Note: the PDK is modified. The flow below ran on ASAP7 with modified .lib files, in which the cells' delays, pin capacitances and power were randomly rescaled. The results are therefore not those of the original ASAP7. The other PDK files (.lef, .gds, wire RC) are unchanged.

===== src/rtl/equation_solver.sv =====
// Inverse of the E = 5A+5B-4C+3D datapath: recovers A from E, B, C using a
// one-cycle shift-add prep followed by a serial restoring divide-by-5.
module equation_solver #(
  parameter int unsigned D_CONST  = 768,
  parameter int unsigned DIV_BITS = 17
) (
  input  logic        clk,
  input  logic        rst,
  input  logic        in_valid,
  output logic        in_ready,
  input  logic [15:0] E,
  input  logic [7:0]  B,
  input  logic [7:0]  C,
  output logic        out_valid,
  input  logic        out_ready,
  output logic [7:0]  A,
  output logic [1:0]  err,
  output logic        busy
);

  localparam int unsigned NW = 18;
  localparam int unsigned CW = $clog2(DIV_BITS);

  typedef enum logic [1:0] {IDLE, PREP, DIV, DONE} state_t;

  state_t                state_q, state_d;
  logic [15:0]           e_q, e_d;
  logic [7:0]            b_q, b_d;
  logic [7:0]            c_q, c_d;
  logic [DIV_BITS-1:0]   dividend_q, dividend_d;
  logic [DIV_BITS-1:0]   quot_q, quot_d;
  logic [2:0]            rem_q, rem_d;
  logic [CW-1:0]         cnt_q, cnt_d;
  logic [7:0]            a_q, a_d;
  logic [1:0]            err_q, err_d;

  logic [NW-1:0]         n_c;
  logic [3:0]            rem_ext_c;
  logic                  sub_c;
  logic [2:0]            rem_nxt_c;
  logic [DIV_BITS-1:0]   quot_nxt_c;

  // Numerator in 18-bit two's complement; all terms zero-extended.
  assign n_c = NW'(e_q) - NW'({b_q, 2'b00}) - NW'(b_q)
             + NW'({c_q, 2'b00}) - NW'(3 * D_CONST);

  // One restoring-division step, MSB of the dividend first.
  assign rem_ext_c  = {rem_q, dividend_q[DIV_BITS-1]};
  assign sub_c      = (rem_ext_c >= 4'd5);
  assign rem_nxt_c  = sub_c ? 3'(rem_ext_c - 4'd5) : 3'(rem_ext_c);
  assign quot_nxt_c = {quot_q[DIV_BITS-2:0], sub_c};

  always_ff @(posedge clk or posedge rst) begin
    if (rst) begin
      state_q    <= IDLE;
      e_q        <= '0;
      b_q        <= '0;
      c_q        <= '0;
      dividend_q <= '0;
      quot_q     <= '0;
      rem_q      <= '0;
      cnt_q      <= '0;
      a_q        <= '0;
      err_q      <= '0;
    end else begin
      state_q    <= state_d;
      e_q        <= e_d;
      b_q        <= b_d;
      c_q        <= c_d;
      dividend_q <= dividend_d;
      quot_q     <= quot_d;
      rem_q      <= rem_d;
      cnt_q      <= cnt_d;
      a_q        <= a_d;
      err_q      <= err_d;
    end
  end

  always_comb begin
    state_d    = state_q;
    e_d        = e_q;
    b_d        = b_q;
    c_d        = c_q;
    dividend_d = dividend_q;
    quot_d     = quot_q;
    rem_d      = rem_q;
    cnt_d      = cnt_q;
    a_d        = a_q;
    err_d      = err_q;

    unique case (state_q)
      IDLE: begin
        if (in_valid) begin
          e_d     = E;
          b_d     = B;
          c_d     = C;
          state_d = PREP;
        end
      end
      PREP: begin
        if (n_c[NW-1]) begin
          err_d   = 2'd1;
          a_d     = '0;
          state_d = DONE;
        end else begin
          dividend_d = DIV_BITS'(n_c);
          rem_d      = '0;
          quot_d     = '0;
          cnt_d      = '0;
          state_d    = DIV;
        end
      end
      DIV: begin
        dividend_d = {dividend_q[DIV_BITS-2:0], 1'b0};
        rem_d      = rem_nxt_c;
        quot_d     = quot_nxt_c;
        cnt_d      = cnt_q + CW'(1);
        if (cnt_q == CW'(DIV_BITS - 1)) begin
          cnt_d   = '0;
          state_d = DONE;
          if (|quot_nxt_c[DIV_BITS-1:8]) begin
            err_d = 2'd3;
            a_d   = '0;
          end else if (rem_nxt_c != 3'd0) begin
            err_d = 2'd2;
            a_d   = quot_nxt_c[7:0];
          end else begin
            err_d = 2'd0;
            a_d   = quot_nxt_c[7:0];
          end
        end
      end
      DONE: begin
        if (out_ready) state_d = IDLE;
      end
      default: state_d = IDLE;
    endcase
  end

  assign in_ready  = (state_q == IDLE);
  assign busy      = (state_q != IDLE);
  assign out_valid = (state_q == DONE);
  assign A         = a_q;
  assign err       = err_q;

endmodule


===== config.mk =====
export PLATFORM = asap7
export DESIGN_NAME = equation_solver
export DESIGN_NICKNAME = d
export VERILOG_FILES = /design/src/rtl/equation_solver.sv
export SDC_FILE = /design/constraint.sdc
export NUM_CORES = 1
export LEC_CHECK = 0
export ABC_AREA = 1
export BC_NLDM_LIB_FILES = /design/modified/asap7sc7p5t_AO_RVT_FF_nldm_211120.lib /design/modified/asap7sc7p5t_INVBUF_RVT_FF_nldm_220122.lib /design/modified/asap7sc7p5t_OA_RVT_FF_nldm_211120.lib /design/modified/asap7sc7p5t_SIMPLE_RVT_FF_nldm_211120.lib /design/modified/asap7sc7p5t_SEQ_RVT_FF_nldm_220123.lib
export BUFFER_PORTS_ARGS = -buffer_cell BUFx4_ASAP7_75t_R
export CORE_UTILIZATION = 60
export CORNER = BC
export DETAILED_ROUTE_END_ITERATION = 6
export GPL_TIMING_DRIVEN = 1
export PLACE_DENSITY_LB_ADDON = 0.1
export SETUP_SLACK_MARGIN = 30.0
export SYNTH_ARGS = -nofsm -noshare
export SYNTH_HDL_FRONTEND = slang
export SYNTH_SLANG_ARGS = --single-unit
export TNS_END_PERCENT = 1

===== constraint.sdc =====
# times in ps, capacitances in fF
create_clock -name clk -period 663 [get_ports clk]
set_clock_uncertainty 5 [all_clocks]
set_input_delay 99.45 -clock clk [delete_from_list [all_inputs] [get_ports clk]]
set_output_delay 99.45 -clock clk [all_outputs]
set_load 5 [all_outputs]

===== asap7_excerpts/config.mk =====
# From asap7/config.mk (excerpt)
# A value set with ?= is a default, which the design's own settings replace.
export DONT_USE_CELLS          = *x1p*_ASAP7* *xp*_ASAP7*
export DONT_USE_CELLS          += SDF* ICG*
export IO_PLACER_H             ?= M4
export IO_PLACER_V             ?= M5
export MIN_ROUTING_LAYER       ?= M2
export MIN_CLK_ROUTING_LAYER   ?= M4
export MAX_ROUTING_LAYER       ?= M7

===== asap7_excerpts/tech.lef =====
# From asap7/lef/asap7_tech_1x_201209.lef (excerpt)
LAYER M1
  TYPE ROUTING ;
  DIRECTION VERTICAL ;
  PITCH 0.036 ;
  WIDTH 0.018 ;
END M1
LAYER M2
  TYPE ROUTING ;
  DIRECTION HORIZONTAL ;
  WIDTH 0.018 ;
  PITCH 0.045 0.036 ;
END M2
LAYER M3
  TYPE ROUTING ;
  DIRECTION VERTICAL ;
  PITCH 0.036 ;
  WIDTH 0.018 ;
END M3
LAYER M4
  TYPE ROUTING ;
  DIRECTION HORIZONTAL ;
  PITCH 0.048 ;
  WIDTH 0.024 ;
END M4
LAYER M5
  TYPE ROUTING ;
  DIRECTION VERTICAL ;
  PITCH 0.048 ;
  WIDTH 0.024 ;
END M5
LAYER M6
  TYPE ROUTING ;
  DIRECTION HORIZONTAL ;
  PITCH 0.064 ;
  WIDTH 0.032 ;
END M6
LAYER M7
  TYPE ROUTING ;
  DIRECTION VERTICAL ;
  PITCH 0.064 ;
  WIDTH 0.032 ;
  TYPE ROUTING ;
  DIRECTION VERTICAL ;
END M7
# From asap7/lef/asap7sc7p5t_28_R_1x_220121a.lef (excerpt)
SITE asap7sc7p5t
  CLASS CORE ;
  SIZE 0.054 BY 0.270 ;
END asap7sc7p5t

===== asap7_excerpts/setRC.tcl =====
# From asap7/setRC.tcl (excerpt)
# Resistance in kohm and capacitance in fF, per um of wire. Final timing uses extracted values instead.
set_layer_rc -layer M2 -resistance 4.62311E-02 -capacitance 1.84542E-01
set_layer_rc -layer M3 -resistance 3.63251E-02 -capacitance 1.53955E-01
set_layer_rc -layer M4 -resistance 2.03083E-02 -capacitance 1.89434E-01
set_layer_rc -layer M5 -resistance 1.93005E-02 -capacitance 1.71593E-01
set_layer_rc -layer M6 -resistance 1.18619E-02 -capacitance 1.76146E-01
set_layer_rc -layer M7 -resistance 1.25311E-02 -capacitance 1.47030E-01
set_wire_rc -signal -resistance 3.23151E-02 -capacitance 1.73323E-01
set_wire_rc -clock -resistance 5.13971E-02 -capacitance 1.44549E-01

===== asap7_excerpts/modified/cells.lib =====
/* modified .lib (not the original values) */
/* Excerpt of the modified library that the flow read. Cells: for some kinds of gate, the type with
   the most total area after synthesis of the first run. Some cells of the worst setup path after
   layout of the first run are included. Delay tables are given for some arcs of that path, cut to
   the rows and columns near its slews and loads. Where several tables fit an arc's edges, the
   slowest sets its delay; tables that set no delay on this path are left out. The other tables are
   samples, cut to their first index points. All files have the units and conditions of the first.
   Everything else is left out. */
/* /design/modified/asap7sc7p5t_AO_RVT_FF_nldm_211120.lib (modified) */
library (asap7sc7p5t_AO_RVT_FF_nldm_211120) {
  delay_model : table_lookup;
  capacitive_load_unit (1,ff);
  leakage_power_unit : "1pW";
  time_unit : "1ps";
  voltage_unit : "1V";
  nom_voltage : 0.77;
  lu_table_template (delay_template_7x7_x1) {
    variable_1 : input_net_transition;
    variable_2 : total_output_net_capacitance;
  }
  cell (AO21x1_ASAP7_75t_R) {
    area : 0.08748;
    leakage_power () {
      value : 163.21;
    }
    pin (Y) {
      direction : output;
      function : "(A1 * A2) + (B)";
      max_capacitance : 46.08;
      timing () {
        related_pin : "B";
        timing_sense : positive_unate;
        timing_type : combinational;
        when : "(!A1 * A2)";
        cell_fall (delay_template_7x7_x1) {
          index_1 ("20, 40, 80");
          index_2 ("0.72, 1.44");
          values ( \
            "16.916, 18.968", \
            "19.9155, 22.0458", \
            "24.3948, 26.6272" \
          );
        }
      }
    }
    pin (A1) {
      direction : input;
      capacitance : 0.533207;
    }
    pin (A2) {
      direction : input;
      capacitance : 0.545389;
    }
    pin (B) {
      direction : input;
      capacitance : 0.545638;
    }
  }
}
/* /design/modified/asap7sc7p5t_INVBUF_RVT_FF_nldm_220122.lib (modified) */
library (asap7sc7p5t_INVBUF_RVT_FF_nldm_211120) {
  lu_table_template (delay_template_7x7_x1) {
    variable_1 : input_net_transition;
    variable_2 : total_output_net_capacitance;
  }
  cell (BUFx2_ASAP7_75t_R) {
    area : 0.0729;
    leakage_power () {
      value : 156.561;
    }
    pin (Y) {
      direction : output;
      function : "A";
      max_capacitance : 92.16;
      timing () {
        related_pin : "A";
        timing_sense : positive_unate;
        timing_type : combinational;
        cell_rise (delay_template_7x7_x1) {
          index_1 ("5, 10, 20");
          index_2 ("1.44, 2.88, 5.76");
          values ( \
            "11.0364, 13.0254, 16.5523", \
            "12.3625, 14.3464, 17.8755", \
            "14.7126, 16.6842, 20.2043" \
          );
        }
      }
    }
    pin (A) {
      direction : input;
      capacitance : 0.536649;
    }
  }
  cell (INVx1_ASAP7_75t_R) {
    area : 0.04374;
    leakage_power () {
      value : 44.0319;
    }
    pin (Y) {
      direction : output;
      function : "!A";
      max_capacitance : 46.08;
      timing () {
        related_pin : "A";
        timing_sense : negative_unate;
        timing_type : combinational;
        cell_rise (delay_template_7x7_x1) {
          index_1 ("5, 10, 20, 40");
          index_2 ("0.72, 1.44, 2.88");
          values ( \
            "5.09658, 7.03448, 10.8292", \
            "6.54694, 8.68469, 12.4623", \
            "8.59948, 11.4391, 15.9136", \
            "11.4668, 15.2323, 21.2263" \
          );
        }
      }
    }
    pin (A) {
      direction : input;
      capacitance : 0.615344;
    }
  }
}
/* /design/modified/asap7sc7p5t_OA_RVT_FF_nldm_211120.lib (modified) */
library (asap7sc7p5t_OA_RVT_FF_nldm_211120) {
  lu_table_template (delay_template_7x7_x1) {
    variable_1 : input_net_transition;
    variable_2 : total_output_net_capacitance;
  }
  cell (OAI21x1_ASAP7_75t_R) {
    area : 0.11664;
    leakage_power () {
      value : 94.3218;
    }
    pin (Y) {
      direction : output;
      function : "(!A1 * !A2) + (!B)";
      max_capacitance : 46.08;
      timing () {
        related_pin : "A2";
        timing_sense : negative_unate;
        timing_type : combinational;
        cell_fall (delay_template_7x7_x1) {
          index_1 ("5, 10, 20");
          index_2 ("0.72, 1.44, 2.88, 5.76");
          values ( \
            "4.4213, 5.49021, 7.5857, 11.7295", \
            "5.06872, 6.20847, 8.31506, 12.477", \
            "6.0232, 7.31102, 9.62359, 13.9386" \
          );
        }
      }
    }
    pin (A1) {
      direction : input;
      capacitance : 1.04094;
    }
    pin (A2) {
      direction : input;
      capacitance : 0.906293;
    }
    pin (B) {
      direction : input;
      capacitance : 1.15827;
    }
  }
}
/* /design/modified/asap7sc7p5t_SIMPLE_RVT_FF_nldm_211120.lib (modified) */
library (asap7sc7p5t_SIMPLE_RVT_FF_nldm_250407) {
  lu_table_template (delay_template_7x7) {
    variable_1 : input_net_transition;
    variable_2 : total_output_net_capacitance;
  }
  power_lut_template (power_template_7x7) {
    variable_1 : input_transition_time;
    variable_2 : total_output_net_capacitance;
  }
  cell (AND2x2_ASAP7_75t_R) {
    area : 0.08748;
    pin (Y) {
      direction : output;
      function : "(A * B)";
      max_capacitance : 92.16;
      timing () {
        related_pin : "A";
        timing_sense : positive_unate;
        timing_type : combinational;
        cell_fall (delay_template_7x7) {
          index_1 ("5, 10");
          index_2 ("2.88, 5.76");
          values ( \
            "14.1474, 17.3306", \
            "15.5593, 18.7463" \
          );
        }
      }
    }
    pin (A) {
      direction : input;
      capacitance : 0.463732;
    }
    pin (B) {
      direction : input;
      capacitance : 0.473149;
    }
  }
  cell (AND3x1_ASAP7_75t_R) {
    area : 0.08748;
    cell_leakage_power : 102.527;
    leakage_power () {
      value : 102.527;
    }
    pin (Y) {
      direction : output;
      function : "(A * B * C)";
      max_capacitance : 46.08;
    }
    pin (A) {
      direction : input;
      capacitance : 0.535724;
    }
    pin (B) {
      direction : input;
      capacitance : 0.502207;
    }
    pin (C) {
      direction : input;
      capacitance : 0.529242;
    }
  }
  cell (FAx1_ASAP7_75t_R) {
    area : 0.20412;
    cell_leakage_power : 302.494;
    leakage_power () {
      value : 302.494;
    }
    pin (CON) {
      direction : output;
      function : "(!A * !B) + (!A * !CI) + (!B * !CI)";
      max_capacitance : 46.08;
    }
    pin (SN) {
      direction : output;
      function : "(A * B * !CI) + (A * !B * CI) + (!A * B * CI) + (!A * !B * !CI)";
      max_capacitance : 46.08;
      timing () {
        related_pin : "CI";
        timing_sense : positive_unate;
        timing_type : combinational;
        when : "(!A * B)";
        cell_fall (delay_template_7x7) {
          index_1 ("10, 20, 40");
          index_2 ("1.44, 2.88, 5.76");
          values ( \
            "27.9857, 41.7261, 68.9233", \
            "30.2517, 44.0484, 71.2937", \
            "34.6596, 48.7476, 76.1132" \
          );
        }
      }
      timing () {
        related_pin : "CI";
        timing_sense : non_unate;
        timing_type : combinational;
        cell_fall (delay_template_7x7) {
          index_1 ("5, 10, 20, 40");
          index_2 ("0.72, 1.44, 2.88");
          values ( \
            "19.951, 26.8924, 40.5855", \
            "21.0049, 27.9857, 41.7261", \
            "23.1998, 30.2517, 44.0484", \
            "27.1682, 34.6596, 48.7476" \
          );
        }
      }
    }
    pin (A) {
      direction : input;
      capacitance : 2.41107;
    }
    pin (B) {
      direction : input;
      capacitance : 2.64554;
    }
    pin (CI) {
      direction : input;
      capacitance : 1.94852;
    }
  }
  cell (NAND2x1_ASAP7_75t_R) {
    area : 0.08748;
    cell_leakage_power : 129.981;
    leakage_power () {
      value : 129.981;
    }
    pin (Y) {
      direction : output;
      function : "(!A) + (!B)";
      max_capacitance : 46.08;
      timing () {
        related_pin : "A";
        timing_sense : negative_unate;
        timing_type : combinational;
        cell_rise (delay_template_7x7) {
          index_1 ("5, 10, 20");
          index_2 ("0.72, 1.44");
          values ( \
            "6.82435, 8.58634", \
            "8.2667, 10.0392", \
            "10.819, 12.928" \
          );
        }
      }
      internal_power () {
        related_pin : "B";
        rise_power (power_template_7x7) {
          index_1 ("5, 10");
          index_2 ("0.72, 1.44, 2.88");
          values ( \
            "0.349639, 0.382269, 0.412124", \
            "0.318892, 0.347201, 0.380129" \
          );
        }
      }
    }
    pin (A) {
      direction : input;
      capacitance : 1.0574;
    }
    pin (B) {
      direction : input;
      capacitance : 1.05894;
    }
  }
  cell (NOR2x1_ASAP7_75t_R) {
    area : 0.08748;
    cell_leakage_power : 60.5522;
    leakage_power () {
      value : 60.5522;
    }
    pin (Y) {
      direction : output;
      function : "(!A * !B)";
      max_capacitance : 46.08;
      timing () {
        related_pin : "A";
        timing_sense : negative_unate;
        timing_type : combinational;
        cell_rise (delay_template_7x7) {
          index_1 ("10, 20");
          index_2 ("0.72, 1.44, 2.88");
          values ( \
            "7.53061, 9.36473, 12.8585", \
            "9.00791, 11.1947, 15.0768" \
          );
        }
      }
    }
    pin (A) {
      direction : input;
      capacitance : 0.958707;
    }
    pin (B) {
      direction : input;
      capacitance : 0.971687;
    }
  }
  cell (OR4x1_ASAP7_75t_R) {
    area : 0.10206;
    cell_leakage_power : 110.63;
    leakage_power () {
      value : 110.63;
    }
    pin (Y) {
      direction : output;
      function : "(A) + (B) + (C) + (D)";
      max_capacitance : 46.08;
      timing () {
        related_pin : "A";
        timing_sense : positive_unate;
        timing_type : combinational;
        cell_rise (delay_template_7x7) {
          index_1 ("5, 10");
          index_2 ("0.72, 1.44");
          values ( \
            "10.0691, 12.1481", \
            "11.5078, 13.5893" \
          );
        }
      }
    }
    pin (A) {
      direction : input;
      capacitance : 0.670069;
    }
    pin (B) {
      direction : input;
      capacitance : 0.625918;
    }
    pin (C) {
      direction : input;
      capacitance : 0.624581;
    }
    pin (D) {
      direction : input;
      capacitance : 0.643052;
    }
  }
  cell (TIEHIx1_ASAP7_75t_R) {
    area : 0.04374;
    cell_leakage_power : 0.89944;
    leakage_power () {
      value : 0.89944;
    }
    pin (H) {
      direction : output;
      function : "1";
    }
  }
  cell (XOR2x2_ASAP7_75t_R) {
    area : 0.16038;
    cell_leakage_power : 162.452;
    leakage_power () {
      value : 162.452;
    }
    pin (Y) {
      direction : output;
      function : "(A * !B) + (!A * B)";
      max_capacitance : 92.16;
      timing () {
        related_pin : "A";
        timing_sense : non_unate;
        timing_type : combinational;
        cell_rise (delay_template_7x7) {
          index_1 ("5, 10");
          index_2 ("1.44, 2.88, 5.76");
          values ( \
            "12.909, 14.3537, 16.8131", \
            "13.729, 15.176, 17.6349" \
          );
        }
      }
      internal_power () {
        related_pin : "B";
        rise_power (power_template_7x7) {
          index_1 ("5, 10, 20");
          index_2 ("1.44, 2.88, 5.76");
          values ( \
            "1.75902, 1.77739, 1.8077", \
            "1.74236, 1.76445, 1.78843", \
            "1.73293, 1.75364, 1.78051" \
          );
        }
      }
    }
    pin (A) {
      direction : input;
      capacitance : 1.00578;
    }
    pin (B) {
      direction : input;
      capacitance : 1.09256;
    }
  }
}
/* /design/modified/asap7sc7p5t_SEQ_RVT_FF_nldm_220123.lib (modified) */
library (asap7sc7p5t_SEQ_RVT_FF_nldm_220123) {
  lu_table_template (delay_template_7x7) {
    variable_1 : input_net_transition;
    variable_2 : total_output_net_capacitance;
  }
  power_lut_template (passive_power_template_7x1) {
    variable_1 : input_transition_time;
  }
  cell (DFFASRHQNx1_ASAP7_75t_R) {
    area : 0.37908;
    leakage_power () {
      value : 188.764;
    }
    pin (QN) {
      direction : output;
      function : "IQN";
      max_capacitance : 46.08;
      timing () {
        related_pin : "CLK";
        timing_sense : non_unate;
        timing_type : rising_edge;
        cell_rise (delay_template_7x7) {
          index_1 ("10, 20, 40");
          index_2 ("2.88, 5.76");
          values ( \
            "29.1784, 35.0807", \
            "30.8301, 36.7343", \
            "33.2263, 39.1301" \
          );
        }
      }
    }
    pin (CLK) {
      direction : input;
      capacitance : 0.56353;
      internal_power () {
        when : "(!D * !RESETN * !SETN * !QN)";
        rise_power (passive_power_template_7x1) {
          index_1 ("5, 10, 20");
          values ( \
            "0.431505, 0.425261, 0.419214" \
          );
        }
      }
    }
    pin (D) {
      direction : input;
      capacitance : 0.69824;
    }
    pin (RESETN) {
      direction : input;
      capacitance : 0.899258;
    }
    pin (SETN) {
      direction : input;
      capacitance : 1.3042;
    }
    ff (IQN,IQNN) {
      clear : "!SETN";
      clocked_on : "CLK";
      next_state : "!D";
      preset : "!RESETN";
    }
  }
}

(results with the modified .lib)
== Word-level counts from Yosys, hierarchy flattened ==
Index checks and enable logic that the tools add are counted.

* Register bits: 85
* Input port bits: 36
* Output and inout bits: 13

* $add $sub $neg: 6
* Order comparisons: 1
* Equal/unequal tests: 9
* Multiplexer cells: 24
* Reduce and logical (&&, ||, !) cells: 9

{| class="wikitable"
|+ Operator list
! cell !! count
|-
| $pmux W17 S2 || 1
|-
| $pmux W16 S2 || 1
|-
| $mux W8 || 3
|-
| $add A18 B10 Y18 || 1
|-
| $sub A17 B9 Y18 || 1
|-
| $sub A18 B12 Y18 const B || 1
|-
| $mux W17 || 1
|-
| $sub A16 B10 Y17 || 1
|-
| $mux W16 || 1
|-
| $pmux W8 S2 || 1
|-
| $mux W2 || 7
|-
| $mux W5 || 2
|-
| $pmux W5 S2 || 1
|-
| $reduce_or A9 Y1 || 1
|-
| $ne A2 B2 Y1 const B || 4
|-
| $pmux W2 S4 || 1
|-
| $mux W3 || 2
|-
| $pmux W3 S2 || 1
|-
| $reduce_and A3 Y1 || 2
|-
| $add A5 B1 Y5 const B || 1
|-
| $eq A5 B5 Y1 const B || 1
|-
| $eq A2 B2 Y1 const B || 2
|-
| $ge A4 B3 Y1 const B || 1
|-
| $pmux W2 S2 || 1
|-
| 8 further kinds || 10
|}

== Depth between registers and ports, before layout ==
Gate-level depths: netlist of the first run.

* Depth after elaboration: 7
* Mapped depth: 24
* Gate-level depth less buffers: 24

== Worst setup path before layout of the first run ==
OpenSTA, ideal clock, no wires.

* Path type: register to register
* From: register b_q[1]
* To: register dividend_q[16]
* Library setup time: 9.3 ps
* Data arrival time: 309.9 ps
* Required time: 648.7 ps
* Path slack: 338.9 ps
* Stages on the path, launching flop included: 20
* Path through: DFFASRHQNx1 INVx1 FAx1 INVx1 NOR2x1 OAI21x1 OAI21x1 FAx1 FAx1 AO21x1 AND2x2 INVx1 OA21x2 OAI21x1 INVx1 OAI21x1 AOI21x1 AOI21x1 BUFx6f OAI22x1

* Cells in the longest elaborated chain, start to end: 6

{| class="wikitable"
|+ Ends and longest elaborated chain
! element !! RTL line !! source
|-
| from (decl) || 28 || <nowiki>logic [7:0] b_q, b_d;</nowiki>
|-
| from (signal assigned) || 57 || <nowiki>b_q <= '0;</nowiki>
|-
| from (signal assigned) || 68 || <nowiki>b_q <= b_d;</nowiki>
|-
| $sub A16 B10 Y17 || 44 || <nowiki>assign n_c = NW'(e_q) - NW'({b_q, 2'b00}) - NW'(b_q)</nowiki>
|-
| $sub A17 B9 Y18 (*) || 44 ||
|-
| $add A18 B10 Y18 (*) || 45 || <nowiki>+ NW'({c_q, 2'b00}) - NW'(3 * D_CONST);</nowiki>
|-
| $sub A18 B12 Y18 (*) || 45 ||
|-
| $mux W17 / $ne A2 B2 Y1 (equally long branches) || - ||
|-
| $pmux W17 S2 / $reduce_and A2 Y1 (equally long branches) || - ||
|-
| to (signal assigned) || 70 || <nowiki>dividend_q <= dividend_d;</nowiki>
|-
| to (decl) || 30 || <nowiki>logic [DIV_BITS-1:0] dividend_q, dividend_d;</nowiki>
|}

Every way passes the cells marked *; elsewhere a longest branch is shown, timed or not. The select of a mux whose other input is x is not followed.
A chain may end at the register's enable or synchronous reset.

== Worst setup path after layout of the first run ==
* From: register b_q[1]
* To: register dividend_q[1]

* Cells in the longest elaborated chain, start to end: 6

{| class="wikitable"
|+ Ends and longest elaborated chain
! element !! RTL line
|-
| $sub A16 B10 Y17 || 44
|-
| $sub A17 B9 Y18 (*) || 44
|-
| $add A18 B10 Y18 (*) || 45
|-
| $sub A18 B12 Y18 (*) || 45
|-
| $ne A2 B2 Y1 (no line) || -
|-
| $reduce_and A2 Y1 (no line) || -
|}

Marks and branches as above.

== Use of the excerpt's cells after synthesis of the first run ==
{| class="wikitable"
|+ Instances and area
! library cell !! count !! area (sq um)
|-
| DFFASRHQNx1 || 85 || 32.222
|-
| XOR2x2 || 43 || 6.896
|-
| NAND2x1 || 70 || 6.124
|-
| OAI21x1 || 44 || 5.132
|-
| AO21x1 || 42 || 3.674
|-
| INVx1 || 80 || 3.499
|-
| AND3x1 || 35 || 3.062
|-
| NOR2x1 || 29 || 2.537
|-
| FAx1 || 10 || 2.041
|-
| AND2x2 || 17 || 1.487
|-
| BUFx2 || 15 || 1.094
|-
| OR4x1 || 2 || 0.204
|-
| TIEHIx1 || 1 || 0.044
|-
| types not in the excerpt (21) || 102 || 12.437
|-
| all cells || 575 || 80.452
|}

== Slew, load and delay along the final worst setup path of the first run ==
Loads are pin plus wire capacitance. Wire resistance can move a delay away from a plain table lookup.

* Path type: register to register
* Launch clock arrival: 41.9 ps

{| class="wikitable"
|+ Arcs
! library cell !! arc !! edge in and out !! wire delay to the input (ps) !! input slew (ps) !! output load (fF) !! cell delay (ps) !! arrival at the output (ps)
|-
| DFFASRHQNx1 || CLK to QN || rise to rise || 0.0 || 19.1 || 4.38 || 33.6 || 75.5
|-
| INVx1 || A to Y || rise to fall || 0.2 || 22.9 || 3.95 || 17.3 || 93.1
|-
| FAx1 || B to CON || fall to rise || 0.2 || 24.4 || 1.95 || 20.6 || 113.9
|-
| INVx1 || A to Y || rise to fall || 0.2 || 29.1 || 1.02 || 9.5 || 123.6
|-
| NOR2x1 || A to Y || fall to rise || 0.0 || 11.6 || 1.01 || 8.5 || 132.1
|-
| OAI21x1 || A2 to Y || rise to fall || 0.1 || 9.2 || 2.26 || 7.2 || 139.4
|-
| OAI21x1 || A2 to Y || fall to rise || 0.3 || 11.8 || 3.07 || 11.0 || 150.6
|-
| FAx1 || CI to SN || rise to fall || 0.2 || 17.1 || 2.28 || 37.1 || 187.9
|-
| FAx1 || CI to SN || fall to fall || 0.3 || 37.4 || 2.15 || 40.6 || 228.8
|-
| AO21x1 || B to Y || fall to fall || 0.2 || 35.9 || 0.53 || 18.7 || 247.8
|-
| AND2x2 || A to Y || fall to fall || 0.0 || 6.7 || 3.55 || 15.3 || 263.1
|-
| INVx1 || A to Y || fall to rise || 0.1 || 10.5 || 1.72 || 9.5 || 272.7
|-
| OA21x2 || A1 to Y || rise to rise || 0.1 || 12.9 || 1.36 || 12.9 || 285.6
|-
| OAI21x1 || B to Y || rise to fall || 0.2 || 6.3 || 1.75 || 6.4 || 292.2
|-
| INVx1 || A to Y || fall to rise || 0.1 || 9.3 || 0.96 || 7.0 || 299.3
|-
| OAI21x1 || A2 to Y || rise to fall || 0.1 || 8.5 || 2.84 || 7.9 || 307.3
|-
| INVx1 || A to Y || fall to rise || 0.2 || 12.5 || 0.95 || 7.8 || 315.3
|-
| OAI21x1 || A2 to Y || rise to fall || 0.1 || 9.2 || 1.92 || 6.8 || 322.2
|-
| OAI21x1 || A2 to Y || fall to rise || 0.1 || 10.0 || 31.77 || 60.7 || 382.9
|-
| OA21x2 || A1 to Y || rise to rise || 6.5 || 143.7 || 0.82 || 24.6 || 414.0
|}

* Data arrival time: 414.1 ps
* Required time: 690.9 ps
* Path slack: 276.8 ps

(results with the modified .lib)
==> qor.csv, run 1 <==
stage,metric,value,unit
status,status,completed,
placement,# port buffers,48,
worst_setup_path,CP Class,register to register,
global_routing,largest net degree at the start of global routing,54,
floorplanning,core area,130,um2
placement,DP HPWL,982,um
synth,register area share after synthesis,0.401,
cts,# hold bufs at CTS,0,
routing,Pre-antenna DRT Iters,3,
routing,Via Count,5036,
global_routing,M4 Track Usage GR,0.0248,
cts,CTS tree,built,
synth,Yosys cell types,34,
worst_setup_path,critical path peak fanout,33,
global_routing,vias in the first global route,4976,
cts,# Post-CTS Setup Buffers,0,
sta,fin crit share,0.583,
routing,post-route ant nets,0,
layout,fillcell total,726,
placement,Placed Instance Area,90.3,um2
cts,"Gates resized, CTS repair",0,
sta,RSZ-0062 raised after global routing,false,
routing,DR DRC count,0,
floorplanning,die area,184,um2
routing,DR iter-0 viols,87,
sta,Slew Limit Fails,0,
synth,Yosys reg bits,85,
floorplanning,Std-Cell Rows,42,
layout,share of post-route cells with drive strength above 1,0.251,
floorplanning,Ports,49,
sta,Setup-failing EPs final,0,
cts,CTS Sinks,85,
layout,P&R area growth vs syn,14.2,%
sta,Final Hold Viols,0,
cts,Worst-Skew Late Latency,42,ps
job,max_cap viols,0,
routing,DR WL/cell,1.61,um
synth,Yosys warning count,1,
sta,Tmin final,386,ps
worst_setup_path,nature of the critical path startpoint,register,
layout,Nets,747,
global_routing,M3 Resource Use GR,0.195,
sta,Final TNS setup,0,ps
global_routing,first-pass GRT wire length,2.22,mm
worst_setup_path,CP arrival,414,ps
layout,area of the multi-input gates,42.7,um2
layout,register area,32.2,um2
cts,CTS H-tree depth,3,
worst_hold_path,worst min path class,register to register,
sta,Slew @ Worst Pin,216,ps
worst_setup_path,CP max stage delay,61,ps
routing,routed wire length,1.28,mm
cts,cts bufs inserted,9,
layout,fin area,91.9,um2
floorplanning,Die Span Y,13.6,um
sta,FMAX,2.59,GHz
sta,max_slew headroom,0.325,
cts,clk buf depth,2,
global_routing,GRT Overall Usage,0.0928,
layout,ant diodes,0,
synth,Synth Area per Inst,0.140,um2
worst_setup_path,"most used cell, CP",OAI21x1,
worst_setup_path,CP max stage cell,OAI21x1,
cts,CTS Root Cell,BUFx4,
cts,clk slew on worst S/H paths,19,ps
synth,synthesized instance count,575,
routing,DR vias/cell,6.37,
synth,post-synthesis cell area,80.5,um2
global_routing,grt total ovfl,0,
global_routing,GRT busiest layer,M2,
worst_setup_path,worst path cell trace,"INVx1, FAx1, INVx1, NOR2x1, OAI21x1, OAI21x1, FAx1, FAx1, AO21x1, AND2x2, INVx1, OA21x2, OAI21x1, INVx1, OAI21x1, INVx1, OAI21x1, OAI21x1, OA21x2",
worst_setup_path,critical path endpoint category,register,
floorplanning,chip width,13.6,um
floorplanning,starting density of the core,0.617,
placement,GPL Wtd Cong,0.548,
global_routing,M2 GRT Util,0.201,
worst_setup_path,worst path required time,691,ps
state kept, by name, indices dropped and copies added (netlist names):
register / flops
dividend_q: 17
e_q: 16
quot_q: 16
A: 8
b_q: 8
c_q: 8
cnt_q: 5
rem_q: 3
err: 2
state_q: 2
placed cells by master, fill, tap and decap left out, types with 29 or more instances in the layout:
cell type,instances
XOR2x2,43
BUFx4,59
INVx1,79
NAND2x1,70
DFFASRHQNx1,85
NOR2x1,29
OA21x2,30
OAI21x1,44
AND3x1,35
AO21x1,42
TIEHIx1,85
final timing paths:
check | cells past startpoint | start | end | slack [ps]
max in group asynchronous | 3 | rst | cnt_q[2]$_DFFE_PP0P_ | 476
setup reg to reg | 19 | b_q[1]$_DFFE_PP0P_ | dividend_q[1]$_DFFE_PP0P_ | 277
setup / recovery | 19 | b_q[1]$_DFFE_PP0P_ | dividend_q[1]$_DFFE_PP0P_ | 277
hold reg to reg | 1 | quot_q[15]$_DFFE_PP0P_ | quot_q[15]$_DFFE_PP0P_ | 17
hold / removal | 1 | quot_q[15]$_DFFE_PP0P_ | quot_q[15]$_DFFE_PP0P_ | 17
min in group asynchronous | 2 | rst | e_q[0]$_DFFE_PP0P_ | 87
cell families (layout without fill, tap and decap cells):
kind of cell,Yosys count,after routing,share of synthesized area
DFF,85,85,0.401
AOI/OAI and AO/OA,157,157,0.215
buffers and inverters,105,152,0.0676
and+or+nand+nor,165,165,0.188
adders and majority gates,13,13,0.0303
xor gates and xnor gates,49,49,0.0979
other,1,85,0.000544
cells in the mapped netlist:
library cell   n  area, um2
AND2x2        17       1.49
OA21x2        30       3.06
AND4x1         1      0.102
NAND2x2        1      0.146
INVx4          1     0.0875
AO22x1         1      0.131
NOR2x1        29       2.54
AO32x1         1      0.117
BUFx6f         2      0.292
DFFASRHQNx1   85       32.2
OA22x2         1      0.146
BUFx3          2      0.175
AOI21x1       14       1.63
XNOR2x1        1      0.175
INVx1         80       3.50
OAI21x1       44       5.13
NAND2x1       70       6.12
INVx2          5      0.292
TIEHIx1        1     0.0437
NAND3x1        7       1.12
OR4x1          2      0.204
FAx1          10       2.04
MAJx2          3      0.394
AOI22x1        1      0.146
XOR2x2        43       6.90
AO21x2         2      0.204
OR2x2          1     0.0875
XNOR2x2        5      0.802
AO21x1        42       3.67
NOR2x2         1      0.146
BUFx2         15       1.09
AND3x1        35       3.06
OAI22x1       21       3.06
AND5x1         1      0.117
cell type report:
class	count	area share
Clock buffer	11	0.0122
Clock inverter	5	0.00555
Inverter	86	0.0424
Multi-Input combinational cell	384	0.465
Sequential cell	85	0.351
Tap cell	84	0.0266
Tie cell	85	0.0405
Timing Repair Buffer	50	0.0571
critical path: cells and delay by family (launching register included):
kind	cells	cell delay, ps
simple gates	2	24
fa+ha+maj	3	98
flops	1	34
buf+inv	5	51
compound gates	9	156
routing by layer:
layer	up-vias	wire length [um]
M7	-	0
M6	0	0
M5	0	41
M4	40	103
M3	215	660
M2	2777	469
M1	2004	-
metrics by stage:
step / utilization / std cells / hold slack [ps] / setup slack, ps
2_1_floorplan: - / 659 / 16.3 / 339
3_3_place_gp: 0.690 / 773 / 17.0 / 280
3_5_place_dp: 0.692 / 774 / 17.4 / 282
4_1_cts: 0.705 / 790 / 17.4 / 278
5_1_grt: 0.705 / 790 / 18.3 / 260
6_report: 0.705 / 790 / 17.3 / 277
Power of run 1 is left out: the tool's default activity adds up to more than one toggle a clock period on the data nets, which glitch-free logic cannot reach.
==> inputs of run 2 (changes only) <==
- ABC_AREA: 1 -> 0
- CORE_UTILIZATION: 60 -> 55
- clock period: 663 -> 330 ps (I/O delays scaled with it)
(results with the modified .lib)
==> qor.csv, run 2 <==
stage,metric,value,unit,change
layout,Biggest register,dividend_q,,
layout,P&R area growth vs syn,21.6,%,
sta,Setup-failing EPs final,52,,+52
layout,Top Registers,"dividend_q (17), e_q (16), quot_q (16)",,
routing,M3 Routed Length,755,um,+14%
floorplanning,Std-Cell Rows,44,,+4.8%
synth,Post-synth ARST share,1.00,,unchanged
synth,Post-synth top cells,"DFFASRHQNx1, INVx1, AO21x1, NAND2x1, OA21x2",,
global_routing,grt total ovfl,0,,unchanged
routing,Via Count,5489,,+9.0%
floorplanning,chip width,14.1,um,+4.2%
cts,Worst-Skew Late Latency,43,ps,about the same
layout,register area,32.2,um2,unchanged
synth,XOR/XNOR Fraction of Synth Area,0.0909,,-0.00692
routing,Pre-antenna DRT Iters,3,,unchanged
placement,post-place setup slack,-40.0,ps,-322 ps
layout,number of flip-flops in the largest register,17,,unchanged
worst_hold_path,Hold Path End,state_q[1]$_DFFE_PP0P_,,
sta,Final TNS setup,-1654,ps,-1654 ps
routing,DR DRC count,0,,unchanged
routing,DR WL/cell,1.74,um,+8.0%
routing,M2 WL,515,um,+9.8%
worst_setup_path,nature of the critical path startpoint,register,,
synth,share of the synthesized area in the top cell type,0.397,,-0.00331
cts,# Post-CTS Setup Buffers,0,,unchanged
routing,DR iter-0 viols,112,,+29%
worst_setup_path,Worst R2R Path Depth,19,,unchanged
status,status,"finished, violations left",,
cts,CTS Root Cell,BUFx4,,
global_routing,first-pass GRT wire length,2.42,mm,+8.9%
worst_setup_path,critical path peak fanout,10,,-70%
worst_setup_path,critical path endpoint category,register,,
floorplanning,core area,144,um2,+10%
layout,fillcell total,732,,+0.83%
synth,post-synthesis adder-cell area fraction,0.0365,,+0.00622
synth,prevailing post-synth register cell,DFFASRHQNx1,,
synth,Synth Area per Inst,0.149,um2,+6.2%
worst_setup_path,reg2reg start,b_q[0]$_DFFE_PP0P_,,
synth,Yosys top cell by area,DFFASRHQNx1,,
floorplanning,die area,200,um2,+8.5%
layout,Final Instance Count excl. Fillers,809,,+2.4%
cts,CTS tree,built,,
synth,cell with the most instances after synthesis,DFFASRHQNx1,,
floorplanning,starting density of the core,0.565,,-0.0523
synth,largest family of logic cells by synthesized area,compound AO/OA/AOI/OAI gates,,
sta,FMAX,2.68,GHz,+3.6%
worst_setup_path,CP arrival,401,ps,-13 ps
synth,simple-gate share of the synthesized area,0.146,,-0.0425
synth,Yosys cell types,37,,+8.8%
sta,Slew Limit Fails,0,,unchanged
synth,Yosys warning count,1,,unchanged
routing,post-route ant nets,0,,unchanged
synth,synthesized instance count,546,,-5.0%
global_routing,GRT Overall Usage,0.0927,,about the same
cts,clk buf depth,2,,unchanged
synth,post-synthesis cell area,81.1,um2,+0.83%
job,max_cap viols,0,,unchanged
layout,Nets,762,,+2.0%
placement,GPL Wtd Cong,0.541,,-1.3%
status,failing checks,negative setup slack,,
synth,register area share after synthesis,0.397,,-0.00331
routing,DR vias/cell,6.78,,+6.4%
sta,fin crit share,1.13,,+0.547
worst_setup_path,R2R Path End,A[4]$_DFFE_PP0P_,,
placement,DP HPWL,1.12,mm,+14%
sta,Final Hold Viols,0,,unchanged
sta,Tmin final,373,ps,-13.4 ps
worst_setup_path,"reg-to-reg slack, setup",-43,ps,-320 ps
global_routing,largest net degree at the start of global routing,48,,-11%
sta,fin worst setup slack,-42.8,ps,-320 ps
routing,routed wire length,1.41,mm,+11%
synth,complex-gate fraction of the synthesized area,0.270,,+0.0548
sta,RSZ-0062 raised after global routing,true,,
cts,CTS Sinks,85,,unchanged
cts,# hold bufs at CTS,0,,unchanged
worst_hold_path,Worst Hold Depth,2,,+1
cts,cts bufs inserted,9,,unchanged
synth,main area contributors after synthesis,"DFFASRHQNx1, XNOR2x2, OA21x2, OAI22x1, AO21x1",,
sta,Slew @ Worst Pin,139,ps,-76.8 ps
global_routing,vias in the first global route,5344,,+7.4%
worst_setup_path,worst path required time,358,ps,-333 ps
worst_hold_path,worst min path class,primary input to register,,
sta,max_slew headroom,0.565,,+0.240
placement,# port buffers,48,,unchanged
layout,ant diodes,0,,unchanged
synth,Yosys reg bits,85,,unchanged
cts,CTS H-tree depth,3,,unchanged
routing,WL M4,97,um,-5.8%
worst_hold_path,Hold Crit Start,out_ready,,
layout,share of post-route cells with drive strength above 1,0.372,,+0.121
floorplanning,Die Span Y,14.1,um,+4.2%
cts,clk slew on worst S/H paths,21,ps,+2 ps
layout,"commonest cells after routing, fill and taps aside","DFFASRHQNx1, TIEHIx1, BUFx4",,
layout,area of the multi-input gates,44.3,um2,+3.7%
placement,Cells after DPL,793,,+2.5%
worst_setup_path,CP Class,register to register,,
worst_setup_path,CP startpoint,b_q[0]$_DFFE_PP0P_,,
floorplanning,Ports,49,,unchanged
==> run 2: per-layer routing <==
metal	track usage	share of wire	vias to the layer above
M2	0.196	0.37	3088
M3	0.203	0.54	234
M7	0	0	-
M1	-	-	2127
M6	0	0	0
M4	0.0232	0.069	40
M5	0.0288	0.029	0
==> run 2: critical path: stages, from the launching register on <==
cell and delay, ps:
DFFASRHQNx1 29, INVx2 6, AND2x4 13, FAx1 14, INVx1 11, MAJx2 17, AOI21x1 10, AO32x1 23
FAx1 40, FAx1 36, XNOR2x2 17, OR3x1 20, AOI211x1 10, AO211x2 20, BUFx3 13, OR2x6 16
AO211x2 22, AOI21x1 9, BUFx6f 16, OAI22x1 9
==> run 2: area by class of cell <==
type | instances | area share
Sequential cell | 85 | 0.327
Tap cell | 88 | 0.0260
Tie cell | 85 | 0.0377
Inverter | 57 | 0.0257
Clock buffer | 9 | 0.00931
Multi-Input combinational cell | 372 | 0.449
Clock inverter | 7 | 0.0195
Timing Repair Buffer | 106 | 0.106
==> run 2: kinds of logic (layout without fill, tap and decap cells) <==
group                      count (synthesis)  after routing
AOI/OAI and AO/OA                        182            182
adders and majority gates                 17             17
buffers and inverters                     88            179
DFF                                       85             85
other                                      1             85
xor gates and xnor gates                  46             46
and+or+nand+nor                          127            127
==> run 2: worst max path at each step <==
stage | to | slack (ps) | depth (start not counted)
global placement | A[4]$_DFFE_PP0P_ | -31 | 19
CTS | dividend_q[11]$_DFFE_PP0P_ | -40 | 18
global route | dividend_q[6]$_DFFE_PP0P_ | -54 | 18
floorplan | dividend_q[13]$_DFFE_PP0P_ | -49 | 19
finish | A[4]$_DFFE_PP0P_ | -43 | 19
detailed placement | dividend_q[4]$_DFFE_PP0P_ | -40 | 18
==> run 2: what timing repair did <==
action,4_1_cts,5_1_grt
pin swaps,2,3
endpoints found under the setup margin,52,52
resized for setup,7,1
==> run 2: per-stage QoR <==
step | area [um2] | hold slack [ps] | util
floorplan | 84.9 | 16.5 | -
global placement | 95.4 | 17.6 | 0.664
detailed placement | 95.4 | 17.7 | 0.664
CTS | 98.5 | 11.7 | 0.686
global route | 98.7 | 10.6 | 0.687
finish | 98.7 | 13.4 | 0.687
Power of run 2 is left out for the same reason.
==> inputs of run 3 (changes only) <==
- PLACE_DENSITY: default -> 0.78
- PLACE_DENSITY_LB_ADDON: 0.1 -> default
(results with the modified .lib)
==> qor.csv, run 3 (synthesis gave the netlist of run 2 again) <==
stage,metric,value,unit,change
status,status,"finished, violations left",,
status,failing checks,negative setup slack,,
floorplanning,Die Span Y,14.1,um,unchanged
global_routing,vias in the first global route,5554,,+3.9%
sta,fin crit share,1.11,,-0.0218
floorplanning,Ports,49,,unchanged
sta,Final TNS setup,-1496,ps,+158 ps
routing,DR WL/cell,1.74,um,-0.15%
routing,M3 Routed Length,781,um,+3.4%
layout,Top Registers,"dividend_q (17), e_q (16), quot_q (16)",,
worst_setup_path,worst path required time,359,ps,about the same
floorplanning,die area,200,um2,unchanged
sta,max_slew headroom,0.588,,+0.0231
placement,DP HPWL,1.09,mm,-3.2%
sta,RSZ-0062 raised after global routing,true,,
worst_hold_path,Hold Crit Start,out_ready,,
worst_setup_path,CP startpoint,b_q[0]$_DFFE_PP0P_,,
worst_setup_path,reg2reg start,b_q[0]$_DFFE_PP0P_,,
layout,Biggest register,dividend_q,,
routing,routed wire length,1.42,mm,+0.71%
global_routing,first-pass GRT wire length,2.43,mm,+0.33%
cts,CTS Sinks,85,,unchanged
routing,M2 WL,483,um,-6.2%
global_routing,M4 Track Usage GR,0.0230,,-0.000201
layout,register area,32.2,um2,unchanged
job,max_cap viols,0,,unchanged
layout,ant diodes,0,,unchanged
layout,number of flip-flops in the largest register,17,,unchanged
cts,clk slew on worst S/H paths,21,ps,about the same
cts,Worst-Skew Late Latency,44,ps,about the same
sta,Slew @ Worst Pin,132,ps,-7.40 ps
worst_setup_path,critical path endpoint category,register,,
worst_setup_path,CP Class,register to register,,
global_routing,grt total ovfl,0,,unchanged
layout,Layout Utilization,0.688,,+0.000913
sta,hold_ws,14.0,ps,+0.667 ps
cts,CTS Root Cell,BUFx4,,
routing,DR vias/cell,6.88,,+1.5%
sta,Tmin final,366,ps,-7.20 ps
worst_hold_path,worst min path class,primary input to register,,
routing,DR DRC count,0,,unchanged
global_routing,GRT busiest layer,M3,,
global_routing,largest net degree at the start of global routing,54,,+13%
global_routing,M2 GRT Util,0.189,,-0.00732
global_routing,M3 Resource Use GR,0.209,,+0.00653
floorplanning,chip width,14.1,um,unchanged
placement,GPL Wtd Cong,0.523,,-3.3%
cts,cts bufs inserted,9,,unchanged
worst_setup_path,critical path peak fanout,5,,-5
cts,# hold bufs at CTS,0,,unchanged
layout,fillcell total,733,,+0.14%
routing,WL M4,107,um,+10%
sta,fin worst setup slack,-35.6,ps,+7.20 ps
worst_setup_path,CP arrival,394,ps,-7 ps
floorplanning,starting density of the core,0.565,,unchanged
routing,post-route ant nets,0,,unchanged
floorplanning,Std-Cell Rows,44,,unchanged
floorplanning,core area,144,um2,unchanged
layout,P&R area growth vs syn,21.8,%,
sta,Final Hold Viols,0,,unchanged
cts,clk buf depth,2,,unchanged
sta,FMAX,2.74,GHz,+2.0%
sta,Setup-failing EPs final,52,,unchanged
layout,Nets,769,,+0.92%
routing,DR iter-0 viols,122,,+8.9%
routing,Via Count,5617,,+2.3%
sta,Slew Limit Fails,0,,unchanged
layout,"commonest cells after routing, fill and taps aside","DFFASRHQNx1, TIEHIx1, BUFx3",,
layout,share of post-route cells with drive strength above 1,0.376,,+0.00467
cts,CTS tree,built,,
cts,CTS H-tree depth,3,,unchanged
worst_setup_path,nature of the critical path startpoint,register,,
placement,# port buffers,48,,unchanged
global_routing,GRT Overall Usage,0.0933,,+0.000544
routing,Pre-antenna DRT Iters,4,,+1
layout,area of the multi-input gates,44.1,um2,-0.49%
## run 3: critical path, stage by stage (launching register included)
cell	delay [ps]
DFFASRHQNx1	29
INVx2	7
AND2x4	13
FAx1	14
INVx1	8
MAJx2	16
AOI21x1	9
AO32x1	23
FAx1	40
FAx1	28
BUFx3	15
XNOR2x2	11
OR3x1	21
AOI211x1	10
AO211x2	21
AOI211x1	15
OR3x2	32
BUFx6f	14
AO21x1	15
OAI22x1	7
## run 3: metal layers
layer | share of wire | vias up
M7 | 0 | -
M6 | 0 | 0
M5 | 0.033 | 0
M4 | 0.075 | 41
M3 | 0.55 | 259
M2 | 0.34 | 3177
M1 | - | 2140
## run 3: final timing paths
path	to	depth (start not counted)	slack, ps
worst max register to register	dividend_q[11]$_DFFE_PP0P_	19	-36
worst max-delay path	dividend_q[11]$_DFFE_PP0P_	19	-36
worst min register to register	A[1]$_DFFE_PP0P_	1	17
worst min-delay path	state_q[1]$_DFFE_PP0P_	2	14
max in group asynchronous	cnt_q[4]$_DFFE_PP0P_	3	212
min in group asynchronous	e_q[0]$_DFFE_PP0P_	2	33
## run 3: area by class of cell
| class | instances | area share |
|---|---|---|
| Multi-Input combinational cell | 372 | 0.447 |
| Sequential cell | 85 | 0.326 |
| Timing Repair Buffer | 113 | 0.112 |
| Tie cell | 85 | 0.0376 |
| Tap cell | 88 | 0.0260 |
| Inverter | 57 | 0.0257 |
| Clock inverter | 6 | 0.0158 |
| Clock buffer | 10 | 0.0103 |
## run 3: timing repair
action | CTS | global route
setup endpoints to repair | 52 | 52
setup buffers | 7 | 1
pin swaps | 24 | 11
gates resized for setup | 2 | 0
## run 3: per-stage QoR
stage	instance area (um2)	setup WS, ps	instances
after CTS	98.7	-40.4	815
after detailed placement	95.4	-41.0	792
final	98.8	-35.6	816
after floorplan	84.9	-49.4	630
after global placement	95.4	-33.2	792
after global routing	98.8	-48.8	816
Power of run 3 is left out for the same reason.
